==> config.mk <==
export PLATFORM = ihp-sg13g2
export DESIGN_NAME = video_timing_gen_flat
export DESIGN_NICKNAME = d
export VERILOG_FILES = /design/src/rtl/video_timing_gen_if.sv /design/src/rtl/video_timing_gen.sv /design/src/flat_wrapper.sv
export SDC_FILE = /design/constraint.sdc
export NUM_CORES = 1
export LEC_CHECK = 0
export BUFFER_PORTS_ARGS = -buffer_cell sg13g2_buf_2
export CORE_MARGIN = 22
export CORE_UTILIZATION = 49
export DETAILED_ROUTE_END_ITERATION = 7
export PLACE_DENSITY = 0.76
export SLEW_MARGIN = 20
export SYNTH_ARGS = -nofsm -noshare
export SYNTH_HDL_FRONTEND = slang
export SYNTH_SLANG_ARGS = --single-unit
export TNS_END_PERCENT = 30
==> constraint.sdc <==
create_clock -name i_clk -period 1.4 [get_ports i_clk]
set_input_delay 0.35 -clock i_clk [delete_from_list [all_inputs] [get_ports i_clk]]
set_output_delay 0.35 -clock i_clk [all_outputs]
set_load 0.01 [all_outputs]
==> src/rtl/video_timing_gen_if.sv <==
// Raster timing bundle from video_timing_gen (master) to the sprite compositor (slave).
// The test-pattern colour lanes exist only when VTG_TEST_PATTERN_EN is defined.
interface video_timing_gen_if;
  logic [15:0] o_x;
  logic [15:0] o_y;
  logic        o_h_sync;
  logic        o_v_sync;
  logic        o_de;
  logic        o_frame_start;
  logic [15:0] o_frame_cnt;
`ifdef VTG_TEST_PATTERN_EN
  logic [7:0]  o_tp_red;
  logic [7:0]  o_tp_green;
  logic [7:0]  o_tp_blue;

  modport master (
    output o_x, o_y, o_h_sync, o_v_sync, o_de, o_frame_start, o_frame_cnt,
    output o_tp_red, o_tp_green, o_tp_blue
  );
  modport slave (
    input o_x, o_y, o_h_sync, o_v_sync, o_de, o_frame_start, o_frame_cnt,
    input o_tp_red, o_tp_green, o_tp_blue
  );
`else
  modport master (
    output o_x, o_y, o_h_sync, o_v_sync, o_de, o_frame_start, o_frame_cnt
  );
  modport slave (
    input o_x, o_y, o_h_sync, o_v_sync, o_de, o_frame_start, o_frame_cnt
  );
`endif
endinterface

==> src/rtl/video_timing_gen.sv <==
// 800x600@60 raster timing generator: coordinates, syncs, data-enable, frame pulse/counter.
// Define VTG_TEST_PATTERN_EN to add the registered 8-bar colour test pattern.
module video_timing_gen #(
  parameter int unsigned H_ACTIVE = 800,
  parameter int unsigned H_FP     = 40,
  parameter int unsigned H_SYNC   = 128,
  parameter int unsigned H_BP     = 88,
  parameter int unsigned V_ACTIVE = 600,
  parameter int unsigned V_FP     = 1,
  parameter int unsigned V_SYNC   = 4,
  parameter int unsigned V_BP     = 23,
  parameter bit          H_POL    = 1'b1,
  parameter bit          V_POL    = 1'b1
) (
  input  logic               i_clk,
  input  logic               i_rst_n,
  input  logic               i_en,
  video_timing_gen_if.master o_vid
);

  localparam int unsigned H_TOTAL = H_ACTIVE + H_FP + H_SYNC + H_BP;
  localparam int unsigned V_TOTAL = V_ACTIVE + V_FP + V_SYNC + V_BP;

  localparam logic [15:0] H_LAST     = 16'(H_TOTAL - 1);
  localparam logic [15:0] V_LAST     = 16'(V_TOTAL - 1);
  localparam logic [15:0] H_ACT      = 16'(H_ACTIVE);
  localparam logic [15:0] V_ACT      = 16'(V_ACTIVE);
  localparam logic [15:0] HS_START   = 16'(H_ACTIVE + H_FP);
  localparam logic [15:0] HS_END     = 16'(H_ACTIVE + H_FP + H_SYNC);
  localparam logic [15:0] VS_START   = 16'(V_ACTIVE + V_FP);
  localparam logic [15:0] VS_END     = 16'(V_ACTIVE + V_FP + V_SYNC);

  typedef enum logic {
    ST_IDLE = 1'b0,
    ST_RUN  = 1'b1
  } state_t;

  state_t      r_state;
  logic [15:0] r_x;
  logic [15:0] r_y;
  logic [15:0] r_frame_cnt;
  logic        r_h_sync;
  logic        r_v_sync;
  logic        r_de;
  logic        r_frame_start;

  state_t      w_next_state;
  logic [15:0] w_next_x;
  logic [15:0] w_next_y;
  logic [15:0] w_next_frame_cnt;
  logic        w_next_frame_start;
  logic        w_next_run;
  logic        w_next_de;
  logic        w_next_h_sync;
  logic        w_next_v_sync;

  // Next raster position; the first tick after reset presents (0,0) as a new frame.
  always_comb begin
    w_next_state       = r_state;
    w_next_x           = r_x;
    w_next_y           = r_y;
    w_next_frame_cnt   = r_frame_cnt;
    w_next_frame_start = 1'b0;
    if (i_en) begin
      case (r_state)
        ST_IDLE: begin
          w_next_state       = ST_RUN;
          w_next_x           = 16'd0;
          w_next_y           = 16'd0;
          w_next_frame_start = 1'b1;
        end
        ST_RUN: begin
          if (r_x < H_LAST) begin
            w_next_x = r_x + 16'd1;
          end else begin
            w_next_x = 16'd0;
            if (r_y < V_LAST) begin
              w_next_y = r_y + 16'd1;
            end else begin
              w_next_y           = 16'd0;
              w_next_frame_cnt   = r_frame_cnt + 16'd1;
              w_next_frame_start = 1'b1;
            end
          end
        end
        default: begin
          w_next_state = ST_IDLE;
        end
      endcase
    end
  end

  // Decoding from the next position keeps syncs/de aligned with the registered coordinates.
  always_comb begin
    w_next_run    = (w_next_state == ST_RUN);
    w_next_de     = w_next_run && (w_next_x < H_ACT) && (w_next_y < V_ACT);
    w_next_h_sync = (w_next_run && (w_next_x >= HS_START) && (w_next_x < HS_END))
                    ? H_POL : ~H_POL;
    w_next_v_sync = (w_next_run && (w_next_y >= VS_START) && (w_next_y < VS_END))
                    ? V_POL : ~V_POL;
  end

  always_ff @(posedge i_clk or negedge i_rst_n) begin
    if (!i_rst_n) begin
      r_state       <= ST_IDLE;
      r_x           <= 16'd0;
      r_y           <= 16'd0;
      r_frame_cnt   <= 16'd0;
      r_h_sync      <= ~H_POL;
      r_v_sync      <= ~V_POL;
      r_de          <= 1'b0;
      r_frame_start <= 1'b0;
    end else begin
      r_state       <= w_next_state;
      r_x           <= w_next_x;
      r_y           <= w_next_y;
      r_frame_cnt   <= w_next_frame_cnt;
      r_h_sync      <= w_next_h_sync;
      r_v_sync      <= w_next_v_sync;
      r_de          <= w_next_de;
      r_frame_start <= w_next_frame_start;
    end
  end

  assign o_vid.o_x           = r_x;
  assign o_vid.o_y           = r_y;
  assign o_vid.o_frame_cnt   = r_frame_cnt;
  assign o_vid.o_h_sync      = r_h_sync;
  assign o_vid.o_v_sync      = r_v_sync;
  assign o_vid.o_de          = r_de;
  assign o_vid.o_frame_start = r_frame_start;

`ifdef VTG_TEST_PATTERN_EN
  localparam logic [15:0] BAR_W = 16'(H_ACTIVE / 8);

  logic [15:0] w_bar;
  logic [2:0]  w_bar_idx;
  logic [23:0] w_next_rgb;
  logic [23:0] r_rgb;

  // Bar index is clamped so any H_ACTIVE not divisible by 8 still ends on black.
  always_comb begin
    w_bar      = w_next_x / BAR_W;
    w_bar_idx  = (w_bar > 16'd7) ? 3'd7 : w_bar[2:0];
    w_next_rgb = 24'h000000;
    if (w_next_de) begin
      case (w_bar_idx)
        3'd0:    w_next_rgb = 24'hFFFFFF;
        3'd1:    w_next_rgb = 24'hFFFF00;
        3'd2:    w_next_rgb = 24'h00FFFF;
        3'd3:    w_next_rgb = 24'h00FF00;
        3'd4:    w_next_rgb = 24'hFF00FF;
        3'd5:    w_next_rgb = 24'hFF0000;
        3'd6:    w_next_rgb = 24'h0000FF;
        default: w_next_rgb = 24'h000000;
      endcase
    end
  end

  always_ff @(posedge i_clk or negedge i_rst_n) begin
    if (!i_rst_n) begin
      r_rgb <= 24'h000000;
    end else begin
      r_rgb <= w_next_rgb;
    end
  end

  assign o_vid.o_tp_red   = r_rgb[23:16];
  assign o_vid.o_tp_green = r_rgb[15:8];
  assign o_vid.o_tp_blue  = r_rgb[7:0];
`endif

endmodule

==> src/flat_wrapper.sv <==
// flat-port wrapper written by rule: the top's interface ports become plain ports
module video_timing_gen_flat 
#(
  parameter int unsigned H_ACTIVE = 800,
  parameter int unsigned H_FP     = 40,
  parameter int unsigned H_SYNC   = 128,
  parameter int unsigned H_BP     = 88,
  parameter int unsigned V_ACTIVE = 600,
  parameter int unsigned V_FP     = 1,
  parameter int unsigned V_SYNC   = 4,
  parameter int unsigned V_BP     = 23,
  parameter bit          H_POL    = 1'b1,
  parameter bit          V_POL    = 1'b1
)
  (i_clk, i_rst_n, i_en, o_vid_o_x, o_vid_o_y, o_vid_o_h_sync, o_vid_o_v_sync, o_vid_o_de, o_vid_o_frame_start, o_vid_o_frame_cnt);
  video_timing_gen_if o_vid_i ();
  input  logic i_clk;
  input  logic i_rst_n;
  input  logic i_en;
  output wire logic [$bits(o_vid_i.o_x)-1:0] o_vid_o_x;
  output wire logic [$bits(o_vid_i.o_y)-1:0] o_vid_o_y;
  output wire logic [$bits(o_vid_i.o_h_sync)-1:0] o_vid_o_h_sync;
  output wire logic [$bits(o_vid_i.o_v_sync)-1:0] o_vid_o_v_sync;
  output wire logic [$bits(o_vid_i.o_de)-1:0] o_vid_o_de;
  output wire logic [$bits(o_vid_i.o_frame_start)-1:0] o_vid_o_frame_start;
  output wire logic [$bits(o_vid_i.o_frame_cnt)-1:0] o_vid_o_frame_cnt;
  assign o_vid_o_x = o_vid_i.o_x;
  assign o_vid_o_y = o_vid_i.o_y;
  assign o_vid_o_h_sync = o_vid_i.o_h_sync;
  assign o_vid_o_v_sync = o_vid_i.o_v_sync;
  assign o_vid_o_de = o_vid_i.o_de;
  assign o_vid_o_frame_start = o_vid_i.o_frame_start;
  assign o_vid_o_frame_cnt = o_vid_i.o_frame_cnt;
  video_timing_gen #(.H_ACTIVE(H_ACTIVE), .H_FP(H_FP), .H_SYNC(H_SYNC), .H_BP(H_BP), .V_ACTIVE(V_ACTIVE), .V_FP(V_FP), .V_SYNC(V_SYNC), .V_BP(V_BP), .H_POL(H_POL), .V_POL(V_POL)) u_core (.i_clk(i_clk), .i_rst_n(i_rst_n), .i_en(i_en), .o_vid(o_vid_i));
endmodule
After elaboration in Yosys (flattened, before gate mapping):

Cells that the tools add are included.

* add/sub/neg operators: 3
* $lt $le $gt $ge: 8
* mux-type cells: 14
* bitwise logic cells: 3
* reductions and logical operators: 7

Operators with widths (count)
* less-than comparator 16 x 10 -> 1 bit, second input constant: 5
* 2-to-1 mux 16 bit: 5
* case mux 16 bit (2 select lines): 2
* adder 16 x 1 -> 16 bit, second input constant: 3
* greater-or-equal comparator 16 x 10 -> 1 bit, second input constant: 2
* less-than comparator 16 x 11 -> 1 bit, second input constant: 1
* logical AND 1 bit: 6
* 2-to-1 mux 1 bit: 6
* AND reduction 4 bit: 1
* inverter 1 bit: 3
* case mux 1 bit (2 select lines): 1

* register bits: 53
* logic and storage cells: 43

Longest topological paths before layout:

Gate-level depths: netlist of run 1.

* depth in word-level cells: 9
* mapped depth: 8
* depth with buffers taken out: 7

Worst setup path before layout of run 1:

OpenSTA, ideal clock, no wires.

* kind: register to register
* start: register u_core.r_x[3] (netlist: u_core.o_vid.o_x[3])
* end: register u_core.r_frame_cnt[7] (netlist: u_core.o_vid.o_frame_cnt[7])
* library setup time: 0.124 ns
* arrival: 1.250 ns
* required time: 1.276 ns
* path slack: 0.026 ns
* cell stages (with the launch flop): 8
* buffers on the path: 0
* clock period less this slack: 1.374 ns
* cell sequence: dfrbpq_1 > nand3_1 > nor3_2 > or3_2 > and4_2 > nand3_1 > nor3_1 > xor2_1

* cells in the longest elaborated chain, start to end: 3

RTL lines
* start, declared: RTL line video_timing_gen.sv:39 `logic [15:0] r_x;`
* start signal, assigned: RTL line video_timing_gen.sv:115 `r_x <= w_next_x;`
* less-than comparator 16 x 11 -> 1 bit: RTL line video_timing_gen.sv:73 `if (r_x < H_LAST) begin`
* inverter 1 bit (no source line)
* AND reduction 4 bit (no source line)
* end signal, assigned: RTL line video_timing_gen.sv:117 `r_frame_cnt <= w_next_frame_cnt;`
* end, declared: RTL line video_timing_gen.sv:41 `logic [15:0] r_frame_cnt;`

No other way between the ends.
A chain may end at the register's enable or synchronous reset.

Worst setup path in the final report of run 1:

* start: register u_core.r_x[12] (netlist: u_core.o_vid.o_x[12])
* end: register u_core.r_de (netlist: u_core.o_vid.o_de)

* cells in the longest elaborated chain, start to end: 7

RTL lines
* adder 16 x 1 -> 16 bit or less-than comparator 16 x 11 -> 1 bit (tied branches): RTL line video_timing_gen.sv:74, video_timing_gen.sv:73
* 2-to-1 mux 16 bit: RTL line video_timing_gen.sv:73
* case mux 16 bit (2 select lines): RTL line video_timing_gen.sv:65 `case (r_state)`
* 2-to-1 mux 16 bit: RTL line video_timing_gen.sv:64 `if (i_en) begin`
* less-than comparator 16 x 10 -> 1 bit: RTL line video_timing_gen.sv:96 `w_next_de = w_next_run && (w_next_x < H_ACT) && (w_next_y < V_ACT);`
* logical AND 1 bit: RTL line video_timing_gen.sv:96
* logical AND 1 bit (*): RTL line video_timing_gen.sv:96
* named net u_core.w_next_de: RTL line video_timing_gen.sv:53 `logic w_next_de;`
* end signal, assigned: RTL line video_timing_gen.sv:120 `r_de <= w_next_de;`
* end, declared: RTL line video_timing_gen.sv:44 `logic r_de;`

Mark *: on every way through the listed nets, which the timed path passes. The rest lies on a longest branch.

==> summary.md, run 1 <==
| Metric | Value |
|---|---|
| Net switching power figure | `0.000676 W` |
| Max-cap check violation count | `0` |
| Die Footprint | `19500 µm²` |
| HPWL after detailed placement | `6.75 mm` |
| Metal3 wire length | `between 3 and 4 mm` |
| Critical R2R Capture | `u_core.o_vid.o_de` |
| Hold-fix buffers, CTS | `0` |
| Clock period minus final worst setup slack | `1350 ps` |
| Final setup skew | `approximately 11 ps` |
| Start-to-end type of the worst setup path | `reg -> reg` |
| TritonCTS clock tree | `done` |
| Metal2 layer wirelength in the final routing | `about 4.8 mm` |
| Number of warnings reported in the yosys synthesis log | `1` |
| Clock sink count | `53` |
| Rel. slew slack | `91.6%` |
| Fill cell total of the finished layout | `469` |
| IO Count | `55` |
| RSZ-0062 raised after global routing | `true` |
| Required arrival time at the worst endpoint | `1510 ps` |
| Hold crit path type | `reg -> reg` |
| Overall power of the completed layout | `0.00335 W` |
| Power density normalized to cell area | `599 nW/µm²` |
| Crit share post-route | `around 97%` |
| CP Capture Type | `register` |
| Clock root buffer master | `sg13g2_buf_4` |
| Area used by multi-input combinational logic | `1870 µm²` |
| Synthesized netlist cell count | `about 240` |
| Worst reg2reg path depth | `9` |
| Number of buffers created by CTS | `9` |
| Run status | `finished clean` |
| Count of nets left with antenna violations after detail routing | `0` |
| Worst-margin pin slew | `211 ps` |
| Total nets after synthesis | `245` |
| Bufs on Longest Clock Path | `2` |
| Via density per instance | `5.69` |
| Synth area leaders | `sg13g2_dfrbpq_1, sg13g2_xnor2_1, sg13g2_xor2_1, sg13g2_nor2_1, sg13g2_nand2_1` |
| Summed instance area of the synthesized netlist | `approximately 4500 µm²` |
| Wirelength, routed | `8.55 mm` |
| Synth area leader | `sg13g2_dfrbpq_1` |
| Vias in the first global route | `2104` |
| Startpoint class of the critical path | `register` |
| Via total after detailed routing | `around 2000` |
| Most used standard cell by instance count after synthesis | `sg13g2_dfrbpq_1` |
| Iteration count of the initial detailed-routing pass | `4` |
| Tapcells inserted | `0` |
| Static Leak | `between 200 and 250 nW` |
| Reg-to-reg critical path startpoint | `u_core.o_vid.o_x[12]` |
| Initial core utilization | `49.7%` |
| Latest clock arrival within the worst-skew pair | `240 ps` |
| Layout overhead on the synthesized area | `24.7%` |
| Endpoint with the worst hold slack | `u_core.o_vid.o_frame_cnt[15]` |
| Number of levels in the clock H-tree | `3` |
| Max-fanout violation count | `0` |
| Power Internal | `around 0.0027 W` |
| WHS Path Cells | `1` |
| Fraction of power consumed by the clock network | `16.6%` |
| Combined flip-flop and latch cell area | `2600 µm²` |
| Register share of total power | `67.2%` |
| CTS clock-pin slew for the worst setup and hold paths | `50 ps` |
| Die height | `140 µm` |
| Setup WS pre-CTS | `17.8 ps` |
| Number of distinct standard cells referenced by the synthesized netlist | `30` |
| Detail-routed net length per standard cell | `23.8 µm` |
| Port Buf Inserts | `54` |
| Core region area | `9030 µm²` |
| Overall overflow remaining after global route | `0` |
| Max frequency | `739 MHz` |
| Global-route wire length before repair | `13.1 mm` |
| DR WL Metal4 | `172 µm` |
| Peak VDD IR | `5.72 mV` |
| Final Wtd Congestion | `0.514` |
| Final core occ | `61.9%` |
| Hold wc startpoint | `u_core.o_vid.o_frame_cnt[15]` |
| Net Sw Frac | `20.2%` |
| Accumulated negative setup slack | `0 ps` |
| Antenna violations before repair | `0` |
| Synthesis-stage register bit count | `53` |
| Max Slew Vio Count | `0` |
| Final Hold Vio Count | `0` |
| Proportion of netlist area held by the largest area contributor | `57.9%` |
| Setup ws final | `47.3 ps` |
| Pin count of the biggest net entering global routing | `9` |
| Number of remaining DRC errors | `0` |
| Logic pwr share | `16.2%` |
| Diode insertion count for antenna repair | `0` |
| Rows | `25` |
| Post-synthesis average cell area | `18.5 µm²` |
| Layout Nets | `361` |
| Iteration-0 DRC Markers | `106` |
| Fraction of the yosys area taken by sequential cells | `57.9%` |
| Width of the chip | `around 140 µm` |
| Setup violation total in the final timing report | `0` |
| Post-route design area | `5590 µm²` |
| Max Fanout on Critical Path | `4` |
| Primary flip-flop cell chosen by synthesis mapping | `sg13g2_dfrbpq_1` |
| Register-to-Register Setup Slack | `50 ps` |
| Share of layout cells above drive strength 1 | `25.6%` |
| Commonest cells in the netlist | `sg13g2_dfrbpq_1, sg13g2_nor2_1, sg13g2_nand2_1, sg13g2_xnor2_1, sg13g2_xor2_1` |
| GRT Util Overall | `under 10%` |
| Placed Area | `5330 µm²` |
| Data arrival time at the worst-slack endpoint | `about 1500 ps` |
[power by group through the flow]
stage	clock network [W]	registers [W]	logic, W
finish	0.000557	0.00225	0.000541
global route	0.000623	0.00225	0.000601
CTS	0.000576	0.00225	0.000540
detailed placement	0	0.00228	0.000533
global placement	0	0.00228	0.000522
floorplan	0	0.00235	0.000193
[worst max path at each step]
| stage | startpoint | to | slack [ps] |
|---|---|---|---|
| 2_1_floorplan | u_core.o_vid.o_x[3] | u_core.o_vid.o_frame_cnt[7] | 30 |
| 3_3_place_gp | u_core.o_vid.o_x[7] | u_core.o_vid.o_v_sync | 30 |
| 3_5_place_dp | u_core.o_vid.o_x[12] | u_core.o_vid.o_v_sync | 20 |
| 4_1_cts | u_core.o_vid.o_x[12] | u_core.o_vid.o_v_sync | 20 |
| 5_1_grt | u_core.o_vid.o_x[12] | u_core.o_vid.o_de | -30 |
| 6_report | u_core.o_vid.o_x[12] | u_core.o_vid.o_de | 50 |
[area by class of cell]
class / instances / area share, %
clock buffers: 9 / 2.34
clock inverters: 3 / 0.292
inverters: 14 / 1.36
multi-input cells: 171 / 33.4
flip-flops and latches: 53 / 46.5
repair buffers: 109 / 16.2
[metal layers]
| metal | vias up | part of all wire (%) | GRT usage [%] |
|---|---|---|---|
| Metal1 | 1105 | - | - |
| Metal2 | 904 | 57 | 15.7 |
| Metal5 | - | 0 | 0 |
| Metal4 | 0 | 2.0 | 0 |
| Metal3 | 33 | 41 | 9.27 |
[logic make-up after synthesis]
logic type	count (synthesis)	share of synthesized area, %
XOR/XNOR	33	10.7
AND/OR/NAND/NOR	117	24.3
AO/OA/AOI/OAI	21	4.77
flip-flops	53	57.9
buffers and inverters	18	2.39
[timing repair]
action,4_1_cts,5_1_grt
gates resized for setup,2,12
pin swaps,0,8
setup endpoints to repair,1,25
gates cloned,0,0
setup buffers,1,2
[per-stage QoR]
step | hold WS [ps] | std cells
global route | 302 | 359
detailed placement | 272 | 344
global placement | 271 | 344
CTS | 285 | 357
floorplan | 286 | 242
finish | 281 | 359
[sequential cells by signal, summed over array words and instances, names as in the netlist]
name,flops
u_core.o_vid.o_h_sync,1
u_core.o_vid.o_frame_start,1
u_core.o_vid.o_de,1
u_core.o_vid.o_v_sync,1
u_core.o_vid.o_y,16
u_core.o_vid.o_frame_cnt,16
u_core.r_state,1
u_core.o_vid.o_x,16
[layout by cell type (no fill, tap or decap), types with 12 or more instances in the layout]
cell	instances
sg13g2_buf_2	62
sg13g2_dfrbpq_1	52
sg13g2_buf_1	47
sg13g2_nor2_1	28
sg13g2_xnor2_1	18
sg13g2_inv_1	17
sg13g2_nand2_1	16
sg13g2_xor2_1	15
sg13g2_nor2b_1	12
[worst max-delay path, cell delays in order (launching register included)]
cell and delay, ps:
sg13g2_dfrbpq_1 210, sg13g2_nor4_2 140, sg13g2_nand2b_1 110, sg13g2_buf_2 110, sg13g2_nor3_2 140, sg13g2_nor2_1 110, sg13g2_xor2_1 130, sg13g2_buf_1 100
sg13g2_a21o_1 110, sg13g2_a21oi_1 70
No activity file was read; power rests on OpenSTA's default activity.
==> run 2: changes to the inputs <==
Settings changed: CELL_PAD_IN_SITES_DETAIL_PLACEMENT set to 0, CELL_PAD_IN_SITES_GLOBAL_PLACEMENT set to 1, CORE_UTILIZATION 49 to 40, PLACE_DENSITY 0.76 to 0.77.
==> summary.md, run 2 (synthesized netlist as in run 1, its figures left out) <==
| Metric | Value |
|---|---|
| Crit share post-route | `96.7% (about the same)` |
| WHS Path Cells | `1 (unchanged)` |
| Rel. slew slack | `89.8% (-1.8 points)` |
| Worst reg2reg path depth | `9 (unchanged)` |
| Iteration-0 DRC Markers | `39 (-63%)` |
| Final setup skew | `5.31 ps (-5.90 ps)` |
| Via total after detailed routing | `2063 (+1.0%)` |
| TritonCTS clock tree | `done` |
| HPWL after detailed placement | `6.92 mm (+2.6%)` |
| Diode insertion count for antenna repair | `0 (unchanged)` |
| Placed Instances | `362 (+5.2%)` |
| Hold-fix buffers, CTS | `0 (unchanged)` |
| Via density per instance | `5.40 (-5.1%)` |
| Layout overhead on the synthesized area | `29.9%` |
| Layout Nets | `384 (+6.4%)` |
| Antenna violations before repair | `0 (unchanged)` |
| Wirelength, routed | `8.76 mm (+2.4%)` |
| Start-to-end type of the worst setup path | `reg -> reg` |
| IO Count | `55 (unchanged)` |
| Commonest cells after routing, fill and taps aside | `sg13g2_buf_2, sg13g2_buf_1, sg13g2_dfrbpq_1` |
| Rows | `27 (+8.0%)` |
| Setup violation total in the final timing report | `0 (unchanged)` |
| Die Footprint | `22500 µm² (+15%)` |
| Hold crit path type | `reg -> reg` |
| Required arrival time at the worst endpoint | `1510 ps (about the same)` |
| Static Leak | `336 nW (+39%)` |
| Register-to-Register Setup Slack | `50 ps (about the same)` |
| Iteration count of the initial detailed-routing pass | `4 (unchanged)` |
| Initial core utilization | `41.6% (-8.1 points)` |
| Number of buffers created by CTS | `9 (unchanged)` |
| Max Slew Vio Count | `0 (unchanged)` |
| Detail-routed net length per standard cell | `22.9 µm (-3.7%)` |
| Run status | `finished clean` |
| Finished Layout Cells | `382 (+6.4%)` |
| Most common cell after layout, fill and taps aside | `sg13g2_buf_2` |
| Max-fanout violation count | `0 (unchanged)` |
| Global-route wire length before repair | `13.5 mm (+2.4%)` |
| Worst-margin pin slew | `256 ps (+44.9 ps)` |
| Critical R2R Capture | `u_core.o_vid.o_frame_cnt[9]` |
| Clock period minus final worst setup slack | `1350 ps (+0.722 ps)` |
| Tapcells inserted | `0 (unchanged)` |
| GRT Util Overall | `5.44% (-0.60 points)` |
| Die height | `150 µm (+7.3%)` |
| Final Wtd Congestion | `0.496 (-3.5%)` |
| CP Capture Type | `register` |
| Final Hold Vio Count | `0 (unchanged)` |
| Startpoint class of the critical path | `register` |
| Clock sink count | `53 (unchanged)` |
| Peak VDD IR | `5.86 mV (+2.4%)` |
| CTS clock-pin slew for the worst setup and hold paths | `50 ps (about the same)` |
| Reg-to-reg critical path startpoint | `u_core.o_vid.o_x[10]` |
| Pin count of the biggest net entering global routing | `9 (unchanged)` |
| Latest clock arrival within the worst-skew pair | `230 ps (about the same)` |
| Core region area | `10800 µm² (+19%)` |
| Max Fanout on Critical Path | `6 (+2)` |
| Power density normalized to cell area | `582 nW/µm² (-2.9%)` |
| Clock root buffer master | `sg13g2_buf_4` |
| Max frequency | `739 MHz (about the same)` |
| Vias in the first global route | `2224 (+5.7%)` |
| Post-route design area | `5820 µm² (+4.2%)` |
| Hold wc startpoint | `u_core.o_vid.o_frame_cnt[15]` |
| Overall overflow remaining after global route | `0 (unchanged)` |
| Number of levels in the clock H-tree | `3 (unchanged)` |
| Port Buf Inserts | `54 (unchanged)` |
| Width of the chip | `150 µm (+7.3%)` |
| Placed Area | `5490 µm² (+3.0%)` |
| Data arrival time at the worst-slack endpoint | `1460 ps (about the same)` |
| Max-cap check violation count | `0 (unchanged)` |
| Endpoint with the worst hold slack | `u_core.o_vid.o_frame_cnt[15]` |
| Count of nets left with antenna violations after detail routing | `0 (unchanged)` |
| Bufs on Longest Clock Path | `2 (unchanged)` |
| RSZ-0062 raised after global routing | `true` |
| Share of layout cells above drive strength 1 | `27.7% (+2.1 points)` |
| Number of remaining DRC errors | `0 (unchanged)` |
| WHS | `283 ps (+2.04 ps)` |
==> run 2: cell types whose count changed in the layout (fill, tap and decap cells not counted), moves of 2 or more <==
| cell | delta |
|---|---|
| sg13g2_nor3_2 | +2 |
| sg13g2_buf_2 | +6 |
| sg13g2_nor3_1 | -2 |
| sg13g2_buf_1 | +15 |
==> run 2: layout make-up <==
| class | count | area [µm²] |
|---|---|---|
| Inverter | 14 | 78.0 |
| Clock buffer | 9 | 131 |
| Multi-Input combinational cell | 171 | 1900 |
| Clock inverter | 3 | 16.3 |
| Timing Repair Buffer | 132 | 1100 |
| Sequential cell | 53 | 2600 |
| Fill cell | 632 | 4950 |
==> run 2: stage by stage <==
stage | TNS (ps) | total power (W) | setup WS (ps) | util [%]
after detailed placement | -73.2 | 0.00284 | -42.6 | 50.9
after global routing | -153 | 0.00352 | -37.3 | 54.0
after floorplan | 0 | 0.00255 | 25.5 | -
after CTS | 0 | 0.00340 | 13.4 | 52.9
after global placement | 0 | 0.00284 | 7.86 | 50.9
final | 0 | 0.00339 | 46.5 | 54.0
==> run 2: per-layer routing <==
metal	wire length, µm	up-vias	track usage (%)	part of all wire (%)
Metal1	-	1149	-	-
Metal2	4800	902	13.4	55
Metal3	3870	12	8.85	44
Metal4	82	0	0.0210	0.94
Metal5	0	-	0	0
==> run 2: worst max-delay path: stages, from the launching register on <==
cell	delay [ps]
sg13g2_dfrbpq_1	190
sg13g2_buf_2	80
sg13g2_nand3_1	100
sg13g2_nor3_2	110
sg13g2_or3_2	150
sg13g2_and4_2	190
sg13g2_nand3_1	80
sg13g2_buf_2	120
sg13g2_nor3_2	90
sg13g2_xor2_1	120
==> run 2: what timing repair did <==
action / 4_1_cts / 5_1_grt
endpoints found under the setup margin: 6 / 28
pin swaps: 1 / 6
resized for setup: 7 / 18
hold endpoints to repair: 0 / 0
setup buffers: 3 / 5
==> run 2: power breakdown <==
part / internal, W / switching [W]
clock network: 0.000243 / 0.000311
registers: 0.00221 / 0.0000456
logic: 0.000258 / 0.000325
==> run 2: worst max path at each step <==
stage                          from  cells after the start  slack [ps]                           end
3_3_place_gp   u_core.o_vid.o_x[13]                      8           8         u_core.o_vid.o_h_sync
4_1_cts        u_core.o_vid.o_x[10]                      9          10  u_core.o_vid.o_frame_cnt[15]
2_1_floorplan   u_core.o_vid.o_x[3]                      7          30   u_core.o_vid.o_frame_cnt[7]
6_report       u_core.o_vid.o_x[10]                      9          50   u_core.o_vid.o_frame_cnt[9]
3_5_place_dp   u_core.o_vid.o_x[13]                      8         -40         u_core.o_vid.o_h_sync
5_1_grt        u_core.o_vid.o_x[12]                      8         -40         u_core.o_vid.o_v_sync
==> run 3: changes to the inputs <==
Settings changed: PLACE_DENSITY 0.77 to not set, PLACE_DENSITY_LB_ADDON set to 0.12, SKIP_LAST_GASP set to 1.
Clock period 1.4 ns to 1.2 ns, I/O delays scaled along.
==> summary.md, run 3 (synthesized netlist as in run 1, its figures left out) <==
| Metric | Value |
|---|---|
| Run status | `complete, but fails checks` |
| Violations in the final reports | `setup timing` |
| Register-to-Register Setup Slack | `-110 ps (-160 ps)` |
| Width of the chip | `150 µm (unchanged)` |
| IO Count | `55 (unchanged)` |
| Commonest cells after routing, fill and taps aside | `sg13g2_buf_1, sg13g2_buf_2, sg13g2_dfrbpq_1` |
| Critical R2R Capture | `u_core.o_vid.o_v_sync` |
| GRT Util Overall | `5.62% (+0.17 points)` |
| Reg-to-reg critical path startpoint | `u_core.o_vid.o_x[15]` |
| Max-cap check violation count | `0 (unchanged)` |
| Layout overhead on the synthesized area | `38.0%` |
| Final setup skew | `8.92 ps (+3.61 ps)` |
| Startpoint class of the critical path | `register` |
| Max Slew Vio Count | `0 (unchanged)` |
| Placed Instances | `394 (+8.8%)` |
| Setup WS pre-CTS | `-181 ps (-138 ps)` |
| Data arrival time at the worst-slack endpoint | `1400 ps (-60 ps)` |
| CP Capture Type | `register` |
| Final Hold Vio Count | `0 (unchanged)` |
| Most common cell after layout, fill and taps aside | `sg13g2_buf_1` |
| Wirelength, routed | `8.98 mm (+2.5%)` |
| Power density normalized to cell area | `659 nW/µm² (+13%)` |
| Highest signal layer in the routed design | `Metal4` |
| Overall overflow remaining after global route | `0 (unchanged)` |
| Hold crit path type | `reg -> reg` |
| Iteration-0 DRC Markers | `66 (+69%)` |
| Worst-margin pin slew | `264 ps (+7.62 ps)` |
| Global-route wire length before repair | `13.9 mm (+3.5%)` |
| Hold wc startpoint | `u_core.o_vid.o_frame_cnt[15]` |
| Endpoint with the worst hold slack | `u_core.o_vid.o_frame_cnt[15]` |
| Finished Layout Cells | `422 (+10%)` |
| CP bufs+invs | `1 (-1)` |
| Bufs on Longest Clock Path | `2 (unchanged)` |
| Crit-path leading delay family | `simple AND/OR/NAND/NOR gates` |
| Layout Nets | `420 (+9.4%)` |
| Setup violation total in the final timing report | `28 (+28)` |
| Required arrival time at the worst endpoint | `1290 ps (-220 ps)` |
| Vias in the first global route | `2285 (+2.7%)` |
| Initial core utilization | `41.6% (unchanged)` |
| Die height | `150 µm (unchanged)` |
| Metal3 wire length | `3.79 mm (-2.2%)` |
| Max-fanout violation count | `0 (unchanged)` |
| Cell repeated most along the worst path | `sg13g2_nor4_2` |
| Max Fanout on Critical Path | `4 (-2)` |
| Clock sink count | `53 (unchanged)` |
| Antenna violations before repair | `0 (unchanged)` |
| Metal2 layer wirelength in the final routing | `5.08 mm (+5.8%)` |
| Setup ws final | `-110 ps (-156 ps)` |
| CP peak stage delay | `230 ps (+40 ps)` |
| Max frequency | `763 MHz (+3.3%)` |
| Pin count of the biggest net entering global routing | `9 (unchanged)` |
| Crit-path cells | `nor4_2 > nand2b_1 > or3_2 > buf_2 > nand4_1 > a21o_1 > a21oi_2 > nor4_2` |
| HPWL after detailed placement | `7.03 mm (+1.6%)` |
| WHS Path Cells | `1 (unchanged)` |
| Latest clock arrival within the worst-skew pair | `240 ps (about the same)` |
| Via density per instance | `5.17 (-4.3%)` |
| Share of layout cells above drive strength 1 | `28.9% (+1.2 points)` |
| Diode insertion count for antenna repair | `0 (unchanged)` |
| Count of nets left with antenna violations after detail routing | `0 (unchanged)` |
| Slowest library cell on the worst path | `sg13g2_or3_2` |
| Clock root buffer master | `sg13g2_buf_4` |
| Port Buf Inserts | `54 (unchanged)` |
| Number of buffers created by CTS | `9 (unchanged)` |
| Rows | `27 (unchanged)` |
| Number of remaining DRC errors | `0 (unchanged)` |
| Via total after detailed routing | `2181 (+5.7%)` |
| Tapcells inserted | `0 (unchanged)` |
| Core region area | `10800 µm² (unchanged)` |
| RSZ-0062 raised after global routing | `true` |
| Static Leak | `313 nW (-6.7%)` |
| Iteration count of the initial detailed-routing pass | `4 (unchanged)` |
| Worst setup path startpoint | `u_core.o_vid.o_x[15]` |
| Clock period minus final worst setup slack | `1310 ps (-43.5 ps)` |
| Number of levels in the clock H-tree | `3 (unchanged)` |
| Start-to-end type of the worst setup path | `reg -> reg` |
| Die Footprint | `22500 µm² (unchanged)` |
| Final Wtd Congestion | `0.513 (+3.3%)` |
| Detail-routed net length per standard cell | `21.3 µm (-7.2%)` |
| Crit share post-route | `109% (+12 points)` |
| Peak VDD IR | `6.41 mV (+9.4%)` |
| Overall power of the completed layout | `0.00408 W (+20%)` |
| CTS clock-pin slew for the worst setup and hold paths | `50 ps (about the same)` |
| Rel. slew slack | `89.5% (-0.30 points)` |
| TritonCTS clock tree | `done` |
| Worst reg2reg path depth | `8 (-1)` |
| DR WL Metal4 | `108 µm (+32%)` |
| Hold-fix buffers, CTS | `0 (unchanged)` |
-- run 3: cell type report --
| class | instances | area, µm² |
|---|---|---|
| multi-input combinational | 171 | 1940 |
| fill | 623 | 4590 |
| inverter | 14 | 76.2 |
| sequential | 53 | 2620 |
| timing repair buffer | 168 | 1380 |
| clock inverter | 3 | 16.3 |
| clock buffer | 13 | 160 |
-- run 3: per-layer routing --
| layer | up-vias | track usage [%] |
|---|---|---|
| Metal5 | - | 0 |
| Metal4 | 0 | 0 |
| Metal3 | 19 | 8.50 |
| Metal2 | 936 | 14.7 |
| Metal1 | 1226 | - |
-- run 3: repair_timing --
item,CTS,global route
resized for setup,16,12
pin swaps,12,16
setup buffers,10,5
setup endpoints to repair,40,46
-- run 3: power breakdown --
part,switching [W],total [W],internal [W]
Sequential,0.0000545,0.00264,0.00258
Combinational,0.000397,0.000732,0.000336
Clock,0.000384,0.000705,0.000322
Total,0.000835,0.00408,0.00324
-- run 3: worst max-delay path by stage --
stage | to | slack [ps] | cells past startpoint
2_1_floorplan | u_core.o_vid.o_frame_cnt[7] | -150 | 7
3_3_place_gp | u_core.o_vid.o_v_sync | -180 | 7
3_5_place_dp | u_core.o_vid.o_v_sync | -180 | 8
4_1_cts | u_core.o_vid.o_frame_cnt[15] | -140 | 8
5_1_grt | u_core.o_vid.o_v_sync | -190 | 8
6_report | u_core.o_vid.o_v_sync | -110 | 8
-- run 3: through the flow --
stage	utilization (%)	TNS (ps)	instance area, µm²	hold slack (ps)
after detailed placement	53.6	-2520	5770	273
after global placement	53.6	-2290	5770	271
after floorplan	-	-1170	4520	286
final	57.4	-1170	6190	281
after CTS	56.6	-2020	6100	287
after global routing	57.4	-5000	6190	296
